==> src/rtl/instr_loader_pkg.sv <==
// Shared loader/debugger definitions: FSM encoding, UART load protocol constants and word byte order.
package instr_loader_pkg;

  localparam int unsigned BYTE_W        = 8;
  localparam int unsigned WORD_W        = 32;
  localparam int unsigned WORD_BYTES    = WORD_W / BYTE_W;
  localparam int unsigned BIDX_W        = 2;
  localparam int unsigned MIN_COUNT     = 1;
  localparam bit          LITTLE_ENDIAN = 1'b1;

  typedef enum logic [2:0] {
    ST_IDLE      = 3'd0,
    ST_GET_COUNT = 3'd1,
    ST_GET_BYTE  = 3'd2,
    ST_WRITE     = 3'd3,
    ST_DONE      = 3'd4,
    ST_ERROR     = 3'd5
  } state_e;

  // Bit offset of byte lane idx inside an instruction word.
  function automatic int unsigned lane_lsb(input logic [BIDX_W-1:0] idx);
    int unsigned k;
    k = 32'(idx);
    return LITTLE_ENDIAN ? BYTE_W * k : BYTE_W * (WORD_BYTES - 1 - k);
  endfunction

endpackage

==> src/rtl/instr_loader.sv <==
// UART program loader: takes a word count then little-endian bytes and writes
// assembled instruction words into instruction memory, with an inter-byte timeout.
module instr_loader
  import instr_loader_pkg::*;
#(
  parameter int unsigned SIZE           = WORD_W,
  parameter int unsigned MEM_SIZE       = 64,
  parameter int unsigned ADDR_WIDTH     = $clog2(MEM_SIZE),
  parameter int unsigned TIMEOUT_CYCLES = 100000
) (
  input  logic                  i_clk,
  input  logic                  i_reset,
  input  logic                  i_start,
  input  logic                  i_rx_valid,
  input  logic [7:0]            i_rx_data,
  output logic                  o_write_enable,
  output logic [ADDR_WIDTH-1:0] o_write_addr,
  output logic [SIZE-1:0]       o_write_data,
  output logic                  o_busy,
  output logic                  o_done,
  output logic                  o_error,
  output logic [ADDR_WIDTH:0]   o_word_count
);

  localparam int unsigned CNT_W = ADDR_WIDTH + 1;
  localparam int unsigned TO_W  = $clog2(TIMEOUT_CYCLES + 1);

  state_e                state_q, state_d;
  logic [CNT_W-1:0]      count_n_q;
  logic [CNT_W-1:0]      word_count_q;
  logic [ADDR_WIDTH-1:0] addr_q;
  logic [BIDX_W-1:0]     bidx_q;
  logic [SIZE-1:0]       word_q, word_d;
  logic [TO_W-1:0]       to_q;

  logic start_ok, count_bad, timed_out, last_word, accept_byte, count_byte;
  logic we_d, done_d, err_d, busy_d;

  assign start_ok    = i_start && (state_q == ST_IDLE || state_q == ST_ERROR);
  assign count_bad   = (32'(i_rx_data) < MIN_COUNT) || (32'(i_rx_data) > MEM_SIZE);
  assign timed_out   = 32'(to_q) >= TIMEOUT_CYCLES;
  assign last_word   = CNT_W'(word_count_q + CNT_W'(1)) == count_n_q;
  assign count_byte  = i_rx_valid && state_q == ST_GET_COUNT;
  // A byte landing in the WRITE cycle already belongs to the next word.
  assign accept_byte = i_rx_valid &&
                       (state_q == ST_GET_BYTE || (state_q == ST_WRITE && !last_word));

  always_comb begin
    word_d = word_q;
    if (accept_byte) word_d[lane_lsb(bidx_q) +: BYTE_W] = i_rx_data;
  end

  // State register
  always_ff @(posedge i_clk or posedge i_reset) begin
    if (i_reset) state_q <= ST_IDLE;
    else         state_q <= state_d;
  end

  // Next-state logic
  always_comb begin
    state_d = state_q;
    unique case (state_q)
      ST_IDLE:      if (i_start) state_d = ST_GET_COUNT;
      ST_GET_COUNT: begin
        if (i_rx_valid)     state_d = count_bad ? ST_ERROR : ST_GET_BYTE;
        else if (timed_out) state_d = ST_ERROR;
      end
      ST_GET_BYTE: begin
        if (i_rx_valid) begin
          if (bidx_q == BIDX_W'(WORD_BYTES - 1)) state_d = ST_WRITE;
        end else if (timed_out) begin
          state_d = ST_ERROR;
        end
      end
      ST_WRITE:     state_d = last_word ? ST_DONE : ST_GET_BYTE;
      ST_DONE:      state_d = ST_IDLE;
      ST_ERROR:     if (i_start) state_d = ST_GET_COUNT;
      default:      state_d = ST_IDLE;
    endcase
  end

  // Output decode, registered below so each flag lines up with its state
  always_comb begin
    we_d   = 1'b0;
    done_d = 1'b0;
    err_d  = 1'b0;
    busy_d = 1'b1;
    unique case (state_d)
      ST_WRITE: we_d   = 1'b1;
      ST_DONE:  begin done_d = 1'b1; busy_d = 1'b0; end
      ST_ERROR: begin err_d  = 1'b1; busy_d = 1'b0; end
      ST_IDLE:  busy_d = 1'b0;
      default:  busy_d = 1'b1;
    endcase
  end

  always_ff @(posedge i_clk or posedge i_reset) begin
    if (i_reset) begin
      o_write_enable <= 1'b0;
      o_done         <= 1'b0;
      o_error        <= 1'b0;
      o_busy         <= 1'b0;
      o_write_addr   <= '0;
      o_write_data   <= '0;
    end else begin
      o_write_enable <= we_d;
      o_done         <= done_d;
      o_error        <= err_d;
      o_busy         <= busy_d;
      if (we_d) begin
        o_write_addr <= addr_q;
        o_write_data <= word_d;
      end
    end
  end

  // Load datapath: count, address, byte lane, word assembly and timeout
  always_ff @(posedge i_clk or posedge i_reset) begin
    if (i_reset) begin
      count_n_q    <= '0;
      word_count_q <= '0;
      addr_q       <= '0;
      bidx_q       <= '0;
      word_q       <= '0;
      to_q         <= '0;
    end else if (start_ok) begin
      count_n_q    <= '0;
      word_count_q <= '0;
      addr_q       <= '0;
      bidx_q       <= '0;
      word_q       <= '0;
      to_q         <= '0;
    end else begin
      if (count_byte && !count_bad) count_n_q <= CNT_W'(i_rx_data);
      if (accept_byte) begin
        word_q <= word_d;
        bidx_q <= BIDX_W'(bidx_q + BIDX_W'(1));
      end
      if (state_q == ST_WRITE) begin
        word_count_q <= CNT_W'(word_count_q + CNT_W'(1));
        if (!last_word) addr_q <= ADDR_WIDTH'(addr_q + ADDR_WIDTH'(1));
      end
      if (accept_byte || count_byte) begin
        to_q <= '0;
      end else if ((state_q == ST_GET_COUNT || state_q == ST_GET_BYTE ||
                    state_q == ST_WRITE) && !timed_out) begin
        to_q <= TO_W'(to_q + TO_W'(1));
      end
    end
  end

  assign o_word_count = word_count_q;

endmodule

==> config.mk <==
export PLATFORM = ihp-sg13g2
export DESIGN_NAME = instr_loader
export DESIGN_NICKNAME = d
export VERILOG_FILES = /design/src/rtl/instr_loader_pkg.sv /design/src/rtl/instr_loader.sv
export SDC_FILE = /design/constraint.sdc
export NUM_CORES = 1
export LEC_CHECK = 0
export BUFFER_PORTS_ARGS = -buffer_cell sg13g2_buf_1
export CELL_PAD_IN_SITES_DETAIL_PLACEMENT = 1
export CELL_PAD_IN_SITES_GLOBAL_PLACEMENT = 1
export CORE_ASPECT_RATIO = 0.5
export CORE_MARGIN = 20
export CORE_UTILIZATION = 48
export DETAILED_ROUTE_END_ITERATION = 10
export PLACE_DENSITY = 0.91
export SLEW_MARGIN = 0
export SYNTH_ARGS = -nofsm -noshare
export SYNTH_HDL_FRONTEND = slang
export SYNTH_SLANG_ARGS = --single-unit
==> constraint.sdc <==
create_clock -name i_clk -period 3.23 [get_ports i_clk]
set_input_delay 0.646 -clock i_clk [delete_from_list [all_inputs] [get_ports i_clk]]
set_output_delay 0.646 -clock i_clk [all_outputs]
set_load 0.05 [all_outputs]
Word-level counts from Yosys, hierarchy flattened

Index checks and enable logic that the tools add are counted.
Widths: inputs -> output; s select.

Logic and storage cells: 85
Register bits: 116

Muxes and demuxes: 28
Eq/ne operators: 10
$lt $le $gt $ge: 3
Shift-type cells: 2
Reductions and logical operators: 24
Add/subtract/negate cells: 5

Operators with widths:

| kind                    | number |
|---|---|
| $mux 32                 | 3 |
| $mux 17                 | 3 |
| $neg 5->34              | 1 |
| $shift 8x34->32 const A | 1 |
| $shiftx 8x34->32        | 1 |
| $bwmux 32               | 1 |
| $mux 7                  | 4 |
| $mux 3                  | 7 |
| $mux 6                  | 3 |
| $add 17x1->17 const B   | 1 |
| $ge 17x17->1 const B    | 1 |
| $pmux 3 s4              | 1 |
| $eq 3x2->1 const B      | 3 |
| $eq 3x3->1 const B      | 3 |
| $gt 8x7->1 const B      | 1 |
| $lt 8x1->1 const B      | 1 |
| $add 7x1->7 const B     | 1 |
| $eq 7x7->1              | 1 |
| $add 6x1->6 const B     | 1 |
| $logic_and 1x1->1       | 6 |
| $logic_not 3->1         | 2 |
| $logic_or 1x1->1        | 6 |
| $reduce_bool 2->1       | 3 |
| $mux 1                  | 4 |
| 10 further kinds        | 13 |

Longest topological paths before layout

Gate-level depths: netlist (run 1).

Word-level depth: 9
Depth in mapped cells: 11

Worst setup path before layout (run 1)

Ideal clock, no wire load.

Path kind: input-to-reg
From: input i_rx_data[1]
To: register count_n_q[4]
Arrival: 1.608 ns
Stages: 8
Slack: 1.503 ns
Setup time: 0.118 ns
Required time: 3.112 ns
Cell sequence: buf_1 nor4_1 nand2_1 xnor2_1 nor4_1 nand3b_1 buf_2 mux2_1

Cells in the longest elaborated chain, start to end: 5
Elaborated cells on any way between the ends: 6

RTL lines:

| element                                  | RTL line            | source |
|---|---|---|
| start: declaration                       | instr_loader.sv:15  | `input logic [7:0] i_rx_data,` |
| $lt 8x1->1 or $gt 8x7->1 (tied branches) | instr_loader.sv:40  | `assign count_bad = (32'(i_rx_data) < MIN_COUNT) \|\| (32'(i_rx_data) > MEM_SIZE);` |
| $logic_or 1x1->1 (*)                     | instr_loader.sv:40  |  |
| $logic_not 1->1 (*)                      | instr_loader.sv:134 | `if (count_byte && !count_bad) count_n_q <= CNT_W'(i_rx_data);` |
| $logic_and 1x1->1 (*)                    | instr_loader.sv:134 |  |
| $reduce_bool 2->1 (no source line) (*)   | -                   |  |
| end signal: assignment                   | instr_loader.sv:134 |  |
| end: declaration                         | instr_loader.sv:29  | `logic [CNT_W-1:0] count_n_q;` |

Every way passes the cells marked *; elsewhere a longest branch is shown, timed or not.
A chain may end at the register's enable or synchronous reset.

Worst setup path in the final report (run 1)

From: register word_count_q[2], in the netlist o_word_count[2]
To: register word_q[9]

Cells in the longest elaborated chain, start to end: 9
Elaborated cells on any way between the ends: 10

RTL lines:

| element                  | RTL line            | source |
|---|---|---|
| start: declaration       | instr_loader.sv:30  | `logic [CNT_W-1:0] word_count_q;` |
| start signal: assignment | instr_loader.sv:140 | `word_count_q <= CNT_W'(word_count_q + CNT_W'(1));` |
| $add 7x1->7 (*)          | instr_loader.sv:42  | `assign last_word = CNT_W'(word_count_q + CNT_W'(1)) == count_n_q;` |
| $eq 7x7->1 (*)           | instr_loader.sv:42  |  |
| $logic_not 1->1 (*)      | -                   |  |
| $logic_and 1x1->1 (*)    | instr_loader.sv:46  | `(state_q == ST_GET_BYTE \|\| (state_q == ST_WRITE && !last_word));` |
| $logic_or 1x1->1 (*)     | instr_loader.sv:46  |  |
| $logic_and 1x1->1 (*)    | instr_loader.sv:45  | `assign accept_byte = i_rx_valid &&` |
| $mux 32                  | instr_loader.sv:50  | `if (accept_byte) word_d[lane_lsb(bidx_q) +: BYTE_W] = i_rx_data;` |
| $mux 32                  | instr_loader.sv:135 | `if (accept_byte) begin` |
| $mux 32                  | instr_loader.sv:126 | `end else if (start_ok) begin` |
| end signal: assignment   | instr_loader.sv:136 | `word_q <= word_d;` |
| end: declaration         | instr_loader.sv:33  | `logic [SIZE-1:0] word_q, word_d;` |

Every way passes the cells marked *; elsewhere a longest branch is shown, timed or not. The select of a mux whose other input is x is not followed.

==> results of run 1 <==
metal layers:
layer | up-vias | track usage [%] | part of all wire [%]
Metal3 | 209 | 12.1 | 38
Metal1 | 2008 | - | -
Metal2 | 2154 | 23.5 | 55
Metal4 | 5 | 0.391 | 6.3
Metal5 | - | 0 | 0.15
critical path, delay by kind of cell (launching register included):
kind / cells / cell delay (ns)
AND/OR/NAND/NOR: 3 / 0.79
AO/OA/AOI/OAI: 2 / 0.72
multiplexers: 1 / 0.29
flip-flops: 1 / 0.26
buffers and inverters: 1 / 0.19
layout by cell type, fill, tap and decap left out:
| cell type | count |
|---|---|
| a21oi_1 | 12 |
| and2_2 | 1 |
| nand2_1 | 51 |
| a21oi_2 | 4 |
| nand3b_1 | 4 |
| and3_1 | 5 |
| or3_1 | 2 |
| and4_1 | 2 |
| mux2_1 | 59 |
| nor3_1 | 4 |
| inv_1 | 22 |
| xor2_1 | 9 |
| nor2_2 | 9 |
| nor4_2 | 1 |
| o21ai_1 | 26 |
| xnor2_1 | 11 |
| or2_1 | 5 |
| nor2b_1 | 4 |
| a21o_1 | 20 |
| buf_8 | 1 |
| nor2b_2 | 1 |
| a22oi_1 | 2 |
| nand4_1 | 12 |
| dfrbpq_1 | 108 |
| nand2b_1 | 12 |
| and3_2 | 1 |
| nor2_1 | 26 |
| buf_1 | 109 |
| nand3_1 | 11 |
| nor4_1 | 2 |
| and2_1 | 22 |
| or4_1 | 3 |
| a221oi_1 | 18 |
| buf_16 | 16 |
path summary, 6_finish.rpt:
| kind | to | start | slack (ns) | depth (start not counted) |
|---|---|---|---|---|
| hold / removal | to_q[16] | to_q[16] | 0.29 | 2 |
| setup reg to reg | word_q[9] | o_word_count[2] | 0.85 | 7 |
| min in group asynchronous | word_q[18] | i_reset | 0.64 | 2 |
| max in group asynchronous | word_q[1] | i_reset | 1.80 | 5 |
| setup / recovery | word_q[9] | o_word_count[2] | 0.85 | 7 |
| hold reg to reg | to_q[16] | to_q[16] | 0.29 | 2 |
synthesized netlist by cell type, types with 2 or more instances:
cell      count
buf_1        27
or3_1         2
and4_1        2
a21oi_1      12
nor2_2        9
a21o_1       20
inv_1        18
xor2_1        9
nor3_1        4
nor4_1        2
nand3_1      11
nand3b_1      4
nor2_1       26
dfrbpq_1    108
nand4_1      12
nand2_1      51
or4_1         3
or2_1         5
xnor2_1      11
nor2b_1       4
a21oi_2       4
a22oi_1       2
and2_1       22
buf_4         7
nand2b_1     12
buf_2         9
buf_8         7
mux2_1       59
and3_1        5
o21ai_1      26
a221oi_1     18
metrics by stage:
step | setup WS (ns) | cells
final | 0.850 | 595
after global routing | 0.642 | 595
after CTS | 0.896 | 595
after detailed placement | 0.969 | 574
after global placement | 1.09 | 574
after floorplan | 0.521 | 516
cell type report:
cell class	count	area, sq um	share of cell area, %
clock buffer	17	749	6.90
clock inverter	4	21.8	0.201
inverter	18	98.0	0.902
sequential	108	5290	48.7
timing repair buffer	109	791	7.29
multi-input combinational	339	3910	36.0
power by group through the flow:
stage	combinational (mW)	sequential, mW	clock, mW
after floorplan	0.657	2.24	0
after global placement	0.779	2.20	0
after detailed placement	0.823	2.21	0
after CTS	0.863	2.20	1.14
after global routing	0.936	2.21	1.19
final	0.873	2.20	1.14
flip-flops by register name, indices dropped and copies added, names as in the netlist, 2 cells and up:
name and cells:
to_q 17, count_n_q 7, bidx_q 2, state_q 3, o_word_count 7, o_write_data 32, o_write_addr 6, word_q 24
addr_q 6
cells by family (layout without fill, tap and decap cells):
logic type	after synthesis	in the layout	synth area share [%]
simple gates	178	178	16.2
xor+xnor	20	20	2.94
mux	59	59	10.8
compound gates	82	82	9.51
flops	108	108	53.5
buf+inv	69	148	6.96
==> flow_summary.ini, run 1 <==
[timing]
hold_violations = 0
holdWs_ns = 0.288
slew_violations = 0
clock_skew_ns = 0.00550
fin_crit_ns = 2.38
relSlewSlack_pct = 75.8
period_share_pct = 73.7
tns_ns = 0
drv_fanout = 1
report.final.setup_viol = 0
fmax_mhz = 420
worst_pin_slew_ns = 0.606
rsz0062_at_grt = no

[power_and_ir_drop]
power_density_nw_per_um2 = 388
power.share.sequential_pct = 52.3
p_int_mw = 3.12
finalPower_mw = 4.21
p_clk_share_pct = 27.0
leakagePower_nw = 570
net-switching-power_mw = 1.09
p_sw_share_pct = 25.8
p_comb_share_pct = 20.7
vdd_drop_max_uv = 9020

[floorplan]
rows = 26
design.core.area_sq_um = 19900
dieArea_sq_um = 34400
io_pins = 61
die_x_microns = 243
nWellTaps = 0
die_y_microns = 141
start_util_pct = 49.7

[clocking]
cts_resized = 0
cts_buffers = 17
clk_latency_ns = 0.30
cts_tree = built
cts_root_buffer = buf_8
clockBufferDepth = 2
clkTransAtPathRegs_ns = 0.03
clock-sinks = 108
cts_hold_buf = 0
cts_setup_buffers = 0
htree_levels = 4

[place]
dp.final_hpwl_mm = 14.9
place_congestion = 0.466
placed_area_sq_um = 10100
io_buffers = 60

[route]
metal2Wirelength_mm = 12.2
wl_per_cell_microns = 37.2
routed_wirelength_mm = 22.1
vias_per_cell = 7.35
drc_errors = 0
wl_metal3_mm = 8.49
dr_total_vias = 4376
routed-wl-metal4_mm = 1.39
antenna_left = 0
drt_iter0_markers = 286
first_pass_iters = 4

[logic_synthesis]
synth_cells = 516
synth.top_cell.area_share_pct = 53.5
avgSynthCellArea_sq_um = 19.2
synth.distinct_cells = 36
synth_area_leaders = dfrbpq_1, mux2_1, nand2_1
synth_seq_area_share_pct = 53.5
netlist_area_sq_um = 9880
synth_top_area_cell = dfrbpq_1
synth-main-ff-cell = dfrbpq_1
synth-seq-cells = 108
synth-warning-count = 1
synthesis.nets = 528

[worst_setup_path]
cp-start-kind = register
cp_slowest_stage_delay_ns = 0.62
crit_path_end_kind = register
cp_slowest_cell = o21ai_1
crit_chain = and4_1 > buf_1 > a21oi_2 > nor4_2 > nand4_1 > o21ai_1 > mux2_1
crit_type = reg -> reg
arrival_ns = 2.55
required_ns = 3.40
path_max_fanout = 8

[status]
status = complete, but fails checks
violations = fanout limit

[cells_and_area]
area_delta_synth_final_pct = 9.84
n_antenna_cell = 0
drive_above_1_share_pct = 5.71
postLayoutCellArea_sq_um = 10900
fill_cells = 1238
post-route-util_pct = 54.5
nets = 605

[job]
max-cap-violations = 0

[hold_path]
hold_path_class = reg -> reg

[global_routing]
grt_overflow = 0
antenna_found_initial = 0
grt.total_usage_pct = 8.64
grt_max_degree = 17
grt_pass1_wl_mm = 33.7
first_global_vias = 4423
(Power assumes the default switching activity.)
==> inputs of run 2 (changes only) <==
ABC_AREA = 1   (was not set)
CORE_UTILIZATION = 42   (was 48)
PLACE_DENSITY = 0.86   (was 0.91)
clock period = 2 ns   (was 3.23 ns; I/O delays follow)
==> run 2 against run 1 <==
Net effect: the flow still finishes with violations (fanout limit); via count is 9.9% higher; combinational power is 15% higher; sequential power is 60% higher; critical path type unchanged.
==> flow_summary.ini, run 2 <==
[logic_synthesis]
synth_seq_area_share_pct = 58.3
synth_top_area_cell = dfrbpq_1
netlist_area_sq_um = 9750
avgSynthCellArea_sq_um = 16.5
synth_cells = 592
ys_top_cells_by_count = dfrbpq_1, nand2_1, nor2_1
synthesis.nets = 604
synth-warning-count = 1
synth.top_cell.area_share_pct = 58.3
synth_area_leaders = dfrbpq_1, nand2_1, nor2_1
synth-seq-cells = 116
synth.most_common_cell = dfrbpq_1
synth.distinct_cells = 26
synth-main-ff-cell = dfrbpq_1

[worst_setup_path]
arrival_ns = 2.09
cp_top_family = simple AND/OR/NAND/NOR gates
cp-start-kind = register
crit_path_end_kind = register
cp_slowest_stage_delay_ns = 0.22
critPathLaunch = o_word_count[2]
worst-path-stages = 17
crit_chain = nand3_1 > buf_4 > nor2_2 > nand2_1 > nand2b_1 > nand2_1 > xnor2_1 > nor2_2 > nand2_2 > nand2_2 > nand2_2 > nand2_1 > nand3_1 > buf_4 > buf_2 > nand2b_1 > nor2_1
reg2reg_from = o_word_count[2]
path_max_fanout = 8
crit_type = reg -> reg
cp_slowest_cell = dfrbpq_1
r2r_cells = 17
critPathBufInv = 3
required_ns = 2.24

[route]
routed_wirelength_mm = 22.9
first_pass_iters = 4
wl_metal3_mm = 8.94
vias_per_cell = 6.42
metal2Wirelength_mm = 13.0
wl_per_cell_microns = 30.5
antenna_left = 0
dr_total_vias = 4810
drt_iter0_markers = 264
drc_errors = 0
routed-wl-metal4_microns = 876

[clocking]
htree_levels = 5
clkTransAtPathRegs_ns = 0.02
clock-sinks = 116
cts_buffers = 49
clk_latency_ns = 0.37
clockBufferDepth = 3
cts_tree = built
cts_root_buffer = buf_8

[timing]
fin_crit_ns = 1.84
period_share_pct = 92.2
relSlewSlack_pct = 85.4
fmax_mhz = 543
worst_pin_slew_ns = 0.365
layout_setup_ws_ns = 0.157
report.final.setup_viol = 0
hold_violations = 0
drv_fanout = 1
slew_violations = 0
holdWs_ns = 0.287
clock_skew_ns = 0.00728

[floorplan]
die_x_microns = 256
start_util_pct = 44.4
die_y_microns = 148
dieArea_sq_um = 37800
rows = 27
design.core.area_sq_um = 21900
nWellTaps = 0
io_pins = 61

[cells_and_area]
area_delta_synth_final_pct = 23.4
reg.largest.list = o_write_data: 32 flops, word_q: 32 flops, to_q: 17 flops
nets = 751
layout_commonest_cell = dfrbpq_1
post-route-util_pct = 54.8
stdcell_count = 749
final_cell_mix = dfrbpq_1, buf_1, nand2_1
n_antenna_cell = 0
drive_above_1_share_pct = 9.75

[global_routing]
grt_max_degree = 17
grt.total_usage_pct = 7.77
first_global_vias = 4990
antenna_found_initial = 0
grt_overflow = 0
grt_pass1_wl_mm = 34.3

[power_and_ir_drop]
p_comb_share_pct = 12.7
power_density_nw_per_um2 = 654
p_sw_share_pct = 22.2
p_int_mw = 6.12
vdd_drop_max_uv = 6460
leakagePower_nw = 621
p_clk_share_pct = 42.4
power.share.sequential_pct = 44.8
finalPower_mw = 7.87
net-switching-power_mw = 1.75

[job]
max-cap-violations = 0

[place]
dp.final_hpwl_mm = 14.6
dp.cells = 682
place_congestion = 0.463
pre_cts_ws_ns = 0.0293
io_buffers = 60

[status]
violations = fanout limit
status = complete, but fails checks

[hold_path]
hp-start = o_write_data[15]
hold_path_class = reg -> reg
holdPathStages = 2
==> run 2: final cells by class <==
cell class	instances	area [sq um]
Multi-Input combinational cell	397	3520
Fill cell	1428	9910
Clock inverter	12	65.3
Sequential cell	116	5690
Clock buffer	49	1500
Timing Repair Buffer	124	974
Inverter	51	279
==> run 2: worst paths after layout <==
| kind | end | slack (ns) |
|---|---|---|
| setup reg to reg | to_q[15] | 0.16 |
| max in group asynchronous | o_write_data[5] | 1.07 |
| hold / removal | o_write_data[15] | 0.29 |
| setup / recovery | to_q[15] | 0.16 |
| min in group asynchronous | o_write_data[25] | 0.34 |
| hold reg to reg | o_write_data[15] | 0.29 |
==> run 2: layer usage <==
metal,share of wire (%),track usage [%]
Metal5,0,0
Metal4,3.8,0.0822
Metal3,39,11.1
Metal2,57,21.1
==> run 2: cell families (layout without fill, tap and decap cells) <==
logic type | Yosys count | in the layout | share of synthesized area, %
AOI/OAI and AO/OA | 56 | 56 | 5.21
muxes | 1 | 1 | 0.186
xor gates and xnor gates | 7 | 7 | 1.04
and+or+nand+nor | 333 | 333 | 29.6
buffers and inverters | 79 | 236 | 5.69
DFF | 116 | 116 | 58.3
==> run 2: worst reg2reg max path, stage by stage (launching register included) <==
cell and delay, ns:
dfrbpq_1 0.22, nand3_1 0.11, buf_4 0.10, nor2_2 0.06, nand2_1 0.09, nand2b_1 0.07
nand2_1 0.10, xnor2_1 0.13, nor2_2 0.07, nand2_2 0.06, nand2_2 0.05, nand2_2 0.08
nand2_1 0.11, nand3_1 0.11, buf_4 0.10, buf_2 0.11, nand2b_1 0.09, nor2_1 0.05
==> run 2: through the flow <==
step	TNS (ns)	cell area, sq um
finish	0	12000
global route	-0.0184	12000
CTS	0	11900
detailed placement	0	10400
global placement	0	10400
floorplan	0	9760
==> run 2: power by group through the flow <==
stage	logic, mW	clock network, mW	registers [mW]
after global placement	0.863	0	3.53
final	1.00	3.34	3.53
after floorplan	0.578	0	3.64
after global routing	1.08	3.49	3.54
after CTS	0.929	3.36	3.52
after detailed placement	0.894	0	3.54
==> run 2: repair_timing <==
item | 4_1_cts | 5_1_grt
setup endpoints to repair | 2 | 79
setup buffers | 1 | 7
resized for setup | 0 | 12
hold buffers | 0 | 0
pin swaps | 0 | 3
==> inputs of run 3 (changes only) <==
CORE_MARGIN = 24   (was 20)
MAX_ROUTING_LAYER = Metal4   (was not set)
PLACE_DENSITY = not set   (was 0.86)
PLACE_DENSITY_LB_ADDON = 0.1   (was not set)
==> run 3 against run 2 <==
Net effect: the flow still finishes with violations (fanout limit); count of clock-buffer cells in the layout stayed put; via count is 7.9% lower; sequential power barely moved; worst setup slack gained 0.036 ns; critical path depth shrank 3; combinational power shrank 4%; maximum frequency grew 2.0%; die area up 8.7%.
==> flow_summary.ini, run 3 (synthesis gave the netlist of run 2 again) <==
[route]
dr_total_vias = 4432
drt_iter0_markers = 205
routed_wirelength_mm = 20.2
wl_per_cell_microns = 26.8
vias_per_cell = 5.89
drc_errors = 0
first_pass_iters = 4
antenna_left = 0

[worst_setup_path]
arrival_ns = 2.05
crit_type = reg -> reg
path_max_fanout = 8
required_ns = 2.25
cp-start-kind = register
critPathLaunch = o_word_count[0]
reg2reg_from = o_word_count[0]
crit_path_end_kind = register

[clocking]
cts_buffers = 49
htree_levels = 5
clock-sinks = 116
cts_hold_buf = 0
clockBufferDepth = 3
cts_root_buffer = buf_8
clk_latency_ns = 0.37
clkTransAtPathRegs_ns = 0.03
cts_tree = built

[status]
violations = fanout limit
status = complete, but fails checks

[power_and_ir_drop]
vdd_drop_max_uv = 12200
finalPower_mw = 7.82
power_density_nw_per_um2 = 649
leakagePower_nw = 629

[floorplan]
die_x_microns = 264
design.core.area_sq_um = 22000
io_pins = 61
rows = 27
start_util_pct = 44.3
nWellTaps = 0
dieArea_sq_um = 41000
die_y_microns = 156

[timing]
report.final.setup_viol = 0
hold_violations = 0
relSlewSlack_pct = 87.6
slew_violations = 0
fmax_mhz = 553
drv_fanout = 1
rsz0062_at_grt = yes
clock_skew_ns = 0.00917
worst_pin_slew_ns = 0.311
fin_crit_ns = 1.81
period_share_pct = 90.3

[cells_and_area]
layout_commonest_cell = buf_1
nets = 755
reg.largest.list = o_write_data: 32 flops, word_q: 32 flops, to_q: 17 flops
final_cell_mix = buf_1, dfrbpq_1, nand2_1
n_antenna_cell = 0
area_delta_synth_final_pct = 23.4
stdcell_count = 753
drive_above_1_share_pct = 9.69

[hold_path]
hold_path_class = reg -> reg
hp-start = o_write_addr[5]

[global_routing]
antenna_found_initial = 0
grt_pass1_wl_mm = 32.7
grt.total_usage_pct = 9.46
first_global_vias = 4980
grt_max_degree = 17
grt_overflow = 0

[place]
io_buffers = 60
place_congestion = 0.581
dp.cells = 688
dp.final_hpwl_mm = 14.9

[job]
max-cap-violations = 0
==> run 3: what timing repair did <==
action,in CTS,in global routing
resized for setup,0,10
setup buffers,0,4
setup endpoints to repair,0,76
==> run 3: critical path, cell delays in order (launching register included) <==
cell and delay (ns):
dfrbpq_2 0.22, nand3_1 0.15, nor2_2 0.10, nand3_1 0.12, xnor2_1 0.14, xor2_1 0.12
nand2_2 0.06, nand2_2 0.10, nand2_2 0.07, buf_8 0.09, buf_2 0.12, buf_1 0.12
nand4_1 0.14, nand3_1 0.09, nand2_1 0.06
==> run 3: cell type report <==
cell class | count | area, sq um
Clock buffer | 49 | 1500
Clock inverter | 12 | 65.3
Fill cell | 1438 | 9960
Inverter | 51 | 279
Multi-Input combinational cell | 397 | 3530
Sequential cell | 116 | 5690
Timing Repair Buffer | 128 | 976
==> run 3: metal layers <==
metal / vias to the layer above / global-route usage [%] / routed length (microns)
Metal1: 2354 / - / -
Metal3: 26 / 10.7 / 8770
Metal4: 0 / 0 / 107
Metal2: 2052 / 17.4 / 11300
Metal5: - / - / 0
==> run 3: power by group <==
group	switching [mW]	internal, mW	total, mW
sequential	0.0715	3.45	3.52
combinational	0.663	0.298	0.962
clock	0.956	2.38	3.34
total	1.69	6.13	7.82
==> run 3: per-stage QoR <==
step	setup WS (ns)	TNS [ns]	hold WS (ns)	utilization (%)	area, sq um
floorplan	0.227	0	0.271	-	9760
global placement	0.107	0	0.279	47.3	10400
detailed placement	0.0503	0	0.281	47.3	10400
CTS	0.0452	0	0.289	54.4	12000
global route	-0.0214	-0.0214	0.305	54.7	12000
finish	0.193	0	0.287	54.7	12000
==> run 3: final timing paths <==
| kind | cells after the start | slack, ns | endpoint |
|---|---|---|---|
| min in group asynchronous | 3 | 0.41 | o_write_data[25] |
| setup / recovery | 14 | 0.19 | o_write_data[14] |
| setup reg to reg | 14 | 0.19 | o_write_data[14] |
| hold reg to reg | 2 | 0.29 | o_write_addr[5] |
| max in group asynchronous | 5 | 1.20 | o_write_data[5] |
| hold / removal | 2 | 0.29 | o_write_addr[5] |
